`src/rtl/i2c_pkg.sv`:
```
// Shared definitions for the I2C command sequencer: FSM encodings and
// the command framing constants.
package i2c_pkg;

  localparam int         NUM_WORDS          = 3;
  localparam logic [6:0] DEFAULT_SLAVE_ADDR = 7'h2A;

  typedef enum logic [2:0] {
    ST_IDLE      = 3'd0,
    ST_WAIT_IDLE = 3'd1,
    ST_START     = 3'd2,
    ST_WAIT_BUSY = 3'd3,
    ST_WAIT_DONE = 3'd4,
    ST_GAP       = 3'd5,
    ST_FINISH    = 3'd6
  } state_t;

endpackage

```
`src/rtl/i2c_cmd_sequencer_if.sv`:
```
// Command handshake plus the word-level link to i2c_master_controller.
// cmd: a transfer happens on a clk edge where cmd_valid && cmd_ready; the
// source holds cmd_valid and the words stable until then. m_*: m_enable is
// held with stable m_data until the master drops m_ready (word accepted).
interface i2c_cmd_sequencer_if;
  logic        cmd_valid;
  logic        cmd_ready;
  logic [31:0] cmd_opcode;
  logic [31:0] cmd_op_a;
  logic [31:0] cmd_op_b;
  logic [6:0]  m_addr;
  logic [31:0] m_data;
  logic        m_enable;
  logic        m_rw;
  logic        m_ready;

  modport master (
    input  cmd_valid, cmd_opcode, cmd_op_a, cmd_op_b, m_ready,
    output cmd_ready, m_addr, m_data, m_enable, m_rw
  );

  modport slave (
    output cmd_valid, cmd_opcode, cmd_op_a, cmd_op_b, m_ready,
    input  cmd_ready, m_addr, m_data, m_enable, m_rw
  );
endinterface

```
`src/rtl/i2c_gap_timer.sv`:
```
// Loadable down-counter that stops at zero; used for inter-word gaps and
// for the master handshake timeout.
module i2c_gap_timer #(
  parameter int WIDTH = 8
) (
  input  logic             clk,
  input  logic             rst,
  input  logic             load,
  input  logic [WIDTH-1:0] load_val,
  input  logic             dec,
  output logic             zero
);

  logic [WIDTH-1:0] cnt;

  always_ff @(posedge clk) begin
    if (!rst) begin
      cnt <= '0;
    end else if (load) begin
      cnt <= load_val;
    end else if (dec && (cnt != '0)) begin
      cnt <= cnt - WIDTH'(1);
    end
  end

  assign zero = (cnt == '0);

endmodule

```
`src/rtl/i2c_cmd_sequencer.sv`:
```
// Accepts one three-word command and feeds the words to the I2C master
// one at a time, with a fixed idle gap after each completed word.
module i2c_cmd_sequencer
  import i2c_pkg::*;
#(
  parameter logic [6:0] SLAVE_ADDR    = DEFAULT_SLAVE_ADDR,
  parameter int         GAP_CYCLES    = 64,
  parameter int         START_TIMEOUT = 255
) (
  input  logic                       clk,
  input  logic                       rst,
  i2c_cmd_sequencer_if.master        bus,
  output logic                       busy,
  output logic [1:0]                 word_idx,
  output logic                       done,
  output logic                       err,
  output logic [2:0]                 state_out
);

  localparam int GW = $clog2(GAP_CYCLES + 1);
  localparam int TW = $clog2(START_TIMEOUT + 1);
  // Timers are loaded with N-1 so a zero flag marks the Nth cycle of the wait.
  localparam logic [GW-1:0] GAP_LOAD = GW'(GAP_CYCLES - 1);
  localparam logic [TW-1:0] TO_LOAD  = TW'(START_TIMEOUT - 1);
  localparam logic [1:0]    LAST_IDX = 2'(NUM_WORDS - 1);

  state_t      state, next;
  logic [31:0] opcode_q, op_a_q, op_b_q;
  logic [31:0] data_q;
  logic [31:0] sel_word;
  logic [1:0]  idx;
  logic        err_q;
  logic        abort;
  logic        gap_zero, to_zero;
  logic        in_wait;

  assign in_wait = (state == ST_WAIT_IDLE) || (state == ST_WAIT_BUSY);

  i2c_gap_timer #(.WIDTH(GW)) u_gap (
    .clk(clk), .rst(rst), .load(state != ST_GAP), .load_val(GAP_LOAD),
    .dec(state == ST_GAP), .zero(gap_zero)
  );

  i2c_gap_timer #(.WIDTH(TW)) u_timeout (
    .clk(clk), .rst(rst), .load(!in_wait), .load_val(TO_LOAD),
    .dec(in_wait), .zero(to_zero)
  );

  always_comb begin
    sel_word = opcode_q;
    case (idx)
      2'd1:    sel_word = op_a_q;
      2'd2:    sel_word = op_b_q;
      default: sel_word = opcode_q;
    endcase
  end

  always_comb begin
    next  = state;
    abort = 1'b0;
    case (state)
      ST_IDLE:      if (bus.cmd_valid) next = ST_WAIT_IDLE;
      ST_WAIT_IDLE: begin
        if (bus.m_ready) begin
          next = ST_START;
        end else if (to_zero) begin
          abort = 1'b1;
          next  = ST_IDLE;
        end
      end
      ST_START:     next = ST_WAIT_BUSY;
      ST_WAIT_BUSY: begin
        if (!bus.m_ready) begin
          next = ST_WAIT_DONE;
        end else if (to_zero) begin
          abort = 1'b1;
          next  = ST_IDLE;
        end
      end
      ST_WAIT_DONE: if (bus.m_ready) next = ST_GAP;
      ST_GAP: begin
        if (gap_zero) next = (idx == LAST_IDX) ? ST_FINISH : ST_WAIT_IDLE;
      end
      ST_FINISH:    next = ST_IDLE;
      default:      next = ST_IDLE;
    endcase
  end

  always_ff @(posedge clk) begin
    if (!rst) begin
      state  <= ST_IDLE;
      idx    <= 2'd0;
      data_q <= 32'd0;
      err_q  <= 1'b0;
    end else begin
      state <= next;
      err_q <= abort;
      if ((state == ST_IDLE) && bus.cmd_valid) begin
        idx <= 2'd0;
      end else if ((state == ST_GAP) && gap_zero && (idx != LAST_IDX)) begin
        idx <= idx + 2'd1;
      end
      // Loaded on entry to START so the word is valid while m_enable rises.
      if (next == ST_START) data_q <= sel_word;
    end
  end

  always_ff @(posedge clk) begin
    if ((state == ST_IDLE) && bus.cmd_valid) begin
      opcode_q <= bus.cmd_opcode;
      op_a_q   <= bus.cmd_op_a;
      op_b_q   <= bus.cmd_op_b;
    end
  end

  assign bus.cmd_ready = (state == ST_IDLE);
  assign bus.m_addr    = SLAVE_ADDR;
  assign bus.m_rw      = 1'b0;
  assign bus.m_data    = data_q;
  assign bus.m_enable  = (state == ST_START) || (state == ST_WAIT_BUSY);
  assign busy          = (state != ST_IDLE);
  assign word_idx      = idx;
  assign done          = (state == ST_FINISH);
  assign err           = err_q;
  assign state_out     = state;

endmodule

```
`src/flat_wrapper.sv`:
```
// flat-port wrapper written by rule: the top's interface ports become plain ports
module i2c_cmd_sequencer_flat import i2c_pkg::*;
#(
  parameter logic [6:0] SLAVE_ADDR    = DEFAULT_SLAVE_ADDR,
  parameter int         GAP_CYCLES    = 64,
  parameter int         START_TIMEOUT = 255
)
  (clk, rst, busy, word_idx, done, err, state_out, bus_cmd_valid, bus_cmd_opcode, bus_cmd_op_a, bus_cmd_op_b, bus_m_ready, bus_cmd_ready, bus_m_addr, bus_m_data, bus_m_enable, bus_m_rw);
  i2c_cmd_sequencer_if bus_i ();
  input  logic clk;
  input  logic rst;
  output logic busy;
  output logic [1:0] word_idx;
  output logic done;
  output logic err;
  output logic [2:0] state_out;
  input wire logic [$bits(bus_i.cmd_valid)-1:0] bus_cmd_valid;
  input wire logic [$bits(bus_i.cmd_opcode)-1:0] bus_cmd_opcode;
  input wire logic [$bits(bus_i.cmd_op_a)-1:0] bus_cmd_op_a;
  input wire logic [$bits(bus_i.cmd_op_b)-1:0] bus_cmd_op_b;
  input wire logic [$bits(bus_i.m_ready)-1:0] bus_m_ready;
  output wire logic [$bits(bus_i.cmd_ready)-1:0] bus_cmd_ready;
  output wire logic [$bits(bus_i.m_addr)-1:0] bus_m_addr;
  output wire logic [$bits(bus_i.m_data)-1:0] bus_m_data;
  output wire logic [$bits(bus_i.m_enable)-1:0] bus_m_enable;
  output wire logic [$bits(bus_i.m_rw)-1:0] bus_m_rw;
  assign bus_i.cmd_valid = bus_cmd_valid;
  assign bus_i.cmd_opcode = bus_cmd_opcode;
  assign bus_i.cmd_op_a = bus_cmd_op_a;
  assign bus_i.cmd_op_b = bus_cmd_op_b;
  assign bus_i.m_ready = bus_m_ready;
  assign bus_cmd_ready = bus_i.cmd_ready;
  assign bus_m_addr = bus_i.m_addr;
  assign bus_m_data = bus_i.m_data;
  assign bus_m_enable = bus_i.m_enable;
  assign bus_m_rw = bus_i.m_rw;
  i2c_cmd_sequencer #(.SLAVE_ADDR(SLAVE_ADDR), .GAP_CYCLES(GAP_CYCLES), .START_TIMEOUT(START_TIMEOUT)) u_core (.clk(clk), .rst(rst), .bus(bus_i), .busy(busy), .word_idx(word_idx), .done(done), .err(err), .state_out(state_out));
endmodule
```
`config.mk`:
```
export PLATFORM = asap7
export DESIGN_NAME = i2c_cmd_sequencer_flat
export DESIGN_NICKNAME = d
export VERILOG_FILES = /design/src/rtl/i2c_pkg.sv /design/src/rtl/i2c_cmd_sequencer_if.sv /design/src/rtl/i2c_gap_timer.sv /design/src/rtl/i2c_cmd_sequencer.sv /design/src/flat_wrapper.sv
export SDC_FILE = /design/constraint.sdc
export NUM_CORES = 1
export LEC_CHECK = 0
export ABC_AREA = 1
export CAP_MARGIN = 20
export CORE_MARGIN = 1
export CORE_UTILIZATION = 50
export CORNER = BC
export CTS_CLUSTER_SIZE = 24
export DETAILED_ROUTE_END_ITERATION = 16
export DONT_BUFFER_PORTS = 1
export PLACE_DENSITY = 0.7
export SLEW_MARGIN = 20
export SYNTH_ARGS = -nofsm -noshare
export SYNTH_HDL_FRONTEND = slang
export SYNTH_SLANG_ARGS = --single-unit
```
`constraint.sdc`:
```
# times in ps, capacitances in fF
create_clock -name clk -period 160 [get_ports clk]
set_input_delay 32 -clock clk [delete_from_list [all_inputs] [get_ports clk]]
set_output_delay 32 -clock clk [all_outputs]
set_load 2 [all_outputs]
```
==> flow_summary.ini, run 1 <==
[status]
violations = setup timing
outcome = finished with violations

[synth]
synth_area_um2 = 96.2
avgSynthCellArea_um2 = 0.129
synth-xor-area-share_pct = 0.834
synth_area_leaders = DFFHQNx1 45%, AO21x1 9.2%, OA21x2 7.1%
synth_cell_types = 29
synth-adder-area-share_pct = 0
ys_seq_area_share_pct = 45.2
dominantRegCellSynth = DFFHQNx1
async_flop_share_pct = 0
synth_comb_area_leader = compound AO/OA/AOI/OAI gates
synthCells = 746
synth-simple-area-share_pct = 14.8
synth_compound_area_share_pct = 29.0
synth.largest_area_cell = DFFHQNx1
yosys_warnings = 1
ys_ff_latch = 149
synth.top_cell.area_share_pct = 45.2

[hold_path]
whs_path_depth = 4
hp-start = bus_cmd_op_a[14]
min_to = u_core.op_a_q[14]$_DFFE_PP_
min_path_type = in -> reg

[global_route]
grt_max_degree = 62
grt_first_pass_wirelength_mm = 3.90
grt.overflow.total = 0
first_global_vias = 7762
gr-usage-all-layers_pct = 12.4

[routing]
drt-initial-drc-count = 178
finalWirelength_mm = 2.72
post-route-drc-count = 0
dr.pass1.iters = 4
avgRoutedWirePerCell_um = 2.32
vias = 8219
vias_per_cell = 7.04
ant_nets = 0

[timing]
skew_ps = 4.60
worstMarginPinSlew_ps = 194
finalCritPeriodShare_pct = 130
holdWs_ps = 2.82
clock.fmax_mhz = 4810
rsz0062_at_grt = yes
tns_ps = -2001
hold_viol_final = 0
finalWorstSetupSlack_ps = -47.9
setup_viol = 152
slew_headroom_pct = 39.4
slew_viol_final = 0
period_minus_slack_ps = 208

[pwr]
power_mw = 4.85
p_leak_nw = 90.7
p_per_area_mw_per_mm2 = 35800
ir_drop_v = 0.0119

[floorplan]
die_w_um = 15.9
ios = 150
coreArea_um2 = 190
initial_core_util_pct = 50.5
die_y_um = 15.9
row_count = 51
die_area_um2 = 252

[cells_and_area]
nNetsFinal = 1153
drive_gt1_share_pct = 45.2
area.growth.synth_to_final_pct = 40.7
final_util_pct = 71.1
final.fill_count = 764
antennaDiodeCount = 0

[clock_tree]
clock_latency_ps = 62
clkTransAtPathRegs_ps = 12
cts_buffer_depth = 2
htree_num_levels = 4
cts_tree = built
clkSinkCount = 149
numCtsBuffers = 17
cts_root_buf = BUFx4

[run]
drv_cap = 0

[setup_path]
endpoint_kind = output pin
r2r_cells = 6
crit_type = reg -> out
required_ps = 128
reg2reg_slack_ps = -29
rr_endpoint = u_core.bus.m_data[22]$_SDFFE_PN0P_
crit_arrival_ps = 176
r2r-start = u_core.state_out[0]$_SDFF_PN0_
worstSetupStartpointType = flip-flop
cp_max_fo = 4

[placed_design]
portBuffers = 0
gp_congestion = 0.568
post-place-ws_ps = -12.5
dp_hpwl_mm = 1.47
[cell usage in the layout, fill, tap and decap left out, drive strengths merged]
cell and n:
DFFHQN 149, AOI211 3, BUF 362, INV 123, XNOR2 3, AOI21 53, OAI21 7, AO21 101
TIELO 5, NAND3 4, XOR2 2, OA21 67, AND4 3, AND2 3, NOR3 1, TIEHI 3
AND3 69, AOI22 32, NOR2 19, OR4 2, NAND2 55
[metal layers]
metal	share of wire, %	routed length [um]	up-vias	global-route usage (%)
M7	0	0	-	0
M6	0	0	0	0
M5	4.8	130	0	3.44
M4	11	312	130	4.21
M3	49	1340	657	25.7
M2	34	933	4369	27.0
M1	-	-	3063	-
[synthesized netlist by cell type, drive strengths merged (4+ instances only)]
cell / instances
AO21: 101
INV: 115
AND3: 69
BUF: 59
NAND3: 4
OAI21: 7
DFFHQN: 149
NAND2: 54
NOR2: 17
AOI21: 53
AOI22: 32
OA21: 67
[area by class of cell]
class / instances / area [um2] / share of cell area, %
multi-input combinational: 424 / 44.4 / 32.8
sequential: 149 / 43.5 / 32.1
timing repair buffer: 338 / 33.1 / 24.5
inverter: 115 / 5.29 / 3.91
clock buffer: 24 / 5.02 / 3.71
tap: 102 / 2.97 / 2.20
clock inverter: 8 / 0.671 / 0.496
tie: 8 / 0.350 / 0.259
[logic make-up after synthesis]
| kind of cell | after synthesis |
|---|---|
| XOR/XNOR | 5 |
| buffers and inverters | 174 |
| AND/OR/NAND/NOR | 153 |
| flip-flops | 149 |
| AO/OA/AOI/OAI | 263 |
| other | 2 |
[per-stage QoR]
stage               instances  area [um2]
floorplan                 752        97.0
global placement          853         101
detailed placement        853         101
CTS                      1123         130
global route             1168         135
finish                   1168         135
[what timing repair did]
item	4_1_cts	5_1_grt
endpoints found under the setup margin	127	157
cloned	23	6
setup buffers	28	5
endpoints found under the hold margin	116	43
resized for setup	124	45
pin swaps	81	16
hold buffers	188	42
[sequential cells by signal, summed over array words and instances (netlist names)]
| register | count |
|---|---|
| u_core.err | 1 |
| u_core.bus.m_data | 32 |
| u_core.state_out | 3 |
| u_core.opcode_q | 32 |
| u_core.op_a_q | 32 |
| u_core.word_idx | 2 |
| u_core.u_gap.cnt | 7 |
| u_core.op_b_q | 32 |
| u_core.u_timeout.cnt | 8 |
[critical path, stage by stage (launching register included)]
cell and delay, ps:
DFFHQNx1 45, BUFx3 18, BUFx6f 13, BUFx6f 14
NOR2x2 9, BUFx3 15
[where the power goes]
| part | internal [mW] | leakage [nW] | total (mW) | switching [mW] |
|---|---|---|---|---|
| Clock | 0.906 | 5.28 | 1.49 | 0.587 |
| Sequential | 1.81 | 23.2 | 1.94 | 0.133 |
| Combinational | 0.762 | 62.2 | 1.41 | 0.650 |
[worst max path at each step]
stage	cells after the start	slack [ps]	endpoint	from
CTS	5	-48	bus_m_enable	u_core.state_out[1]$_SDFF_PN0_
floorplan	7	-23	u_core.bus.m_data[12]$_SDFFE_PN0P_	u_core.state_out[2]$_SDFF_PN0_
detailed placement	5	-12	u_core.opcode_q[4]$_DFFE_PP_	u_core.state_out[2]$_SDFF_PN0_
global placement	5	-10	busy	u_core.state_out[2]$_SDFF_PN0_
global route	5	-54	done	u_core.state_out[1]$_SDFF_PN0_
finish	5	-48	bus_m_enable	u_core.state_out[1]$_SDFF_PN0_
(Power assumes the default switching activity.)
==> run 2, diff against run 1 <==
--- a/config.mk
+++ b/config.mk
@@ -10,6 +10,7 @@
 export CORE_MARGIN = 1
 export CORE_UTILIZATION = 50
 export CORNER = BC
+export CTS_BUF_LIST = BUFx4_ASAP7_75t_R
 export CTS_CLUSTER_SIZE = 24
 export DETAILED_ROUTE_END_ITERATION = 16
 export DONT_BUFFER_PORTS = 1
==> run 2 against run 1 <==
The run still ends with setup timing unresolved. Wire length down 1.5%. Fmax up 1.6%. Die area unchanged. Highest routed layer unchanged. Cell area down 3.4%. Total power down 15%. Cell count down 0.17%. Hold slack better by 0.086 ps. Critical path depth unchanged. Critical endpoint unchanged. Clock skew down 0.79 ps. Global-route usage up 0.053 points. Core utilization down 2.4 points.
==> flow_summary.ini, run 2 (synthesis gave the netlist of run 1 again) <==
[timing]
finalCritPeriodShare_pct = 128
clock.fmax_mhz = 4890
finalWorstSetupSlack_ps = -44.7
rsz0062_at_grt = yes
skew_ps = 3.81
holdWs_ps = 2.90
tns_ps = -3277
slew_headroom_pct = 77.8
period_minus_slack_ps = 205
worstMarginPinSlew_ps = 71.0
hold_viol_final = 0
setup_viol = 152
slew_viol_final = 0

[setup_path]
endpoint_kind = output pin
setup.worst_path.start = u_core.state_out[1]$_SDFF_PN0_
worstSetupStartpointType = flip-flop
r2r-start = u_core.state_out[1]$_SDFF_PN0_
crit_type = reg -> out
cp_max_fo = 4
required_ps = 128
reg2reg_slack_ps = -39
crit_arrival_ps = 173

[placed_design]
gp_congestion = 0.568
portBuffers = 0
post-place-ws_ps = -12.5
placed_cells = 853
place_area_um2 = 101
dp_hpwl_mm = 1.47

[floorplan]
die_w_um = 15.9
row_count = 51
die_area_um2 = 252
die_y_um = 15.9
coreArea_um2 = 190
initial_core_util_pct = 50.5
ios = 150

[pwr]
p_per_area_mw_per_mm2 = 31600
power_mw = 4.13
p_leak_nw = 85.2
ir_drop_v = 0.00868

[clock_tree]
htree_num_levels = 4
cts_root_buf = BUFx4
numCtsBuffers = 17
cts_tree = built
cts_buffer_depth = 2
clock_latency_ps = 56
clkSinkCount = 149
clkTransAtPathRegs_ps = 20

[routing]
finalWirelength_mm = 2.67
drt-initial-drc-count = 169
vias = 8088
ant_nets = 0
post-route-drc-count = 0
vias_per_cell = 6.94
dr.pass1.iters = 4
wl_m3_mm = 1.35
avgRoutedWirePerCell_um = 2.29
drt-m2-wl_um = 893
wl_m4_um = 310

[cells_and_area]
area.growth.synth_to_final_pct = 36.0
mostFrequentLayoutCells = 227 x BUFx2, 147 x DFFHQNx1, 107 x INVx1
final_util_pct = 68.7
drive_gt1_share_pct = 44.5
fin_cells = 1166
final.fill_count = 792
finalInstanceArea_um2 = 131
nNetsFinal = 1151
antennaDiodeCount = 0
final_common_cell = BUFx2

[status]
outcome = finished with violations
violations = setup timing

[global_route]
grt_max_degree = 59
first_global_vias = 7806
grt.overflow.total = 0
grt_first_pass_wirelength_mm = 3.90
gr-usage-all-layers_pct = 12.4

[hold_path]
hp-start = rst
min_path_type = in -> reg

[run]
drv_cap = 0
-- run 2: changes by cell type in the layout (fill, tap and decap cells not counted), sizes merged --
cell	before	now
BUF	362	353
NAND2	55	56
INV	123	129
-- run 2: cell type report --
class,instances,area (um2),area share (%)
tie,8,0.350,0.268
multi-input combinational,425,44.2,33.8
timing repair buffer,335,31.6,24.1
clock buffer,18,1.84,1.40
sequential,149,43.5,33.2
inverter,115,5.28,4.04
clock inverter,14,1.08,0.825
tap,102,2.97,2.27
-- run 2: critical path: stages, from the launching register on --
cell      delay (ps)
DFFHQNx1          47
BUFx3             18
BUFx6f            13
BUFx6f            14
NOR2x2             9
BUFx3             15
-- run 2: metal layers --
metal / track usage, % / vias up / part of all wire [%]
M7: 0 / - / 0
M2: 26.4 / 4242 / 33
M1: - / 3060 / -
M3: 26.5 / 645 / 51
M4: 3.94 / 141 / 12
M6: 0 / 0 / 0
M5: 3.69 / 0 / 4.3
-- run 2: report_power, final --
group | internal, mW | switching (mW) | leakage [nW]
clock | 0.314 | 0.545 | 2.12
sequential | 1.80 | 0.128 | 23.2
combinational | 0.722 | 0.627 | 59.9
-- run 2: path summary, 6_finish.rpt --
path | end | cells after the start
hold reg to reg | u_core.bus.m_data[7]$_SDFFE_PN0P_ | 3
setup / recovery | bus_m_enable | 5
hold / removal | u_core.u_timeout.cnt[1]$_SDFFE_PN0P_ | 3
setup reg to reg | u_core.bus.m_data[26]$_SDFFE_PN0P_ | 8
-- run 2: what timing repair did --
action	4_1_cts	5_1_grt
hold endpoints to repair	106	38
setup buffers	28	6
gates cloned	28	0
setup endpoints to repair	132	157
hold buffers	189	38
gates resized for setup	125	18
pin swaps	75	19
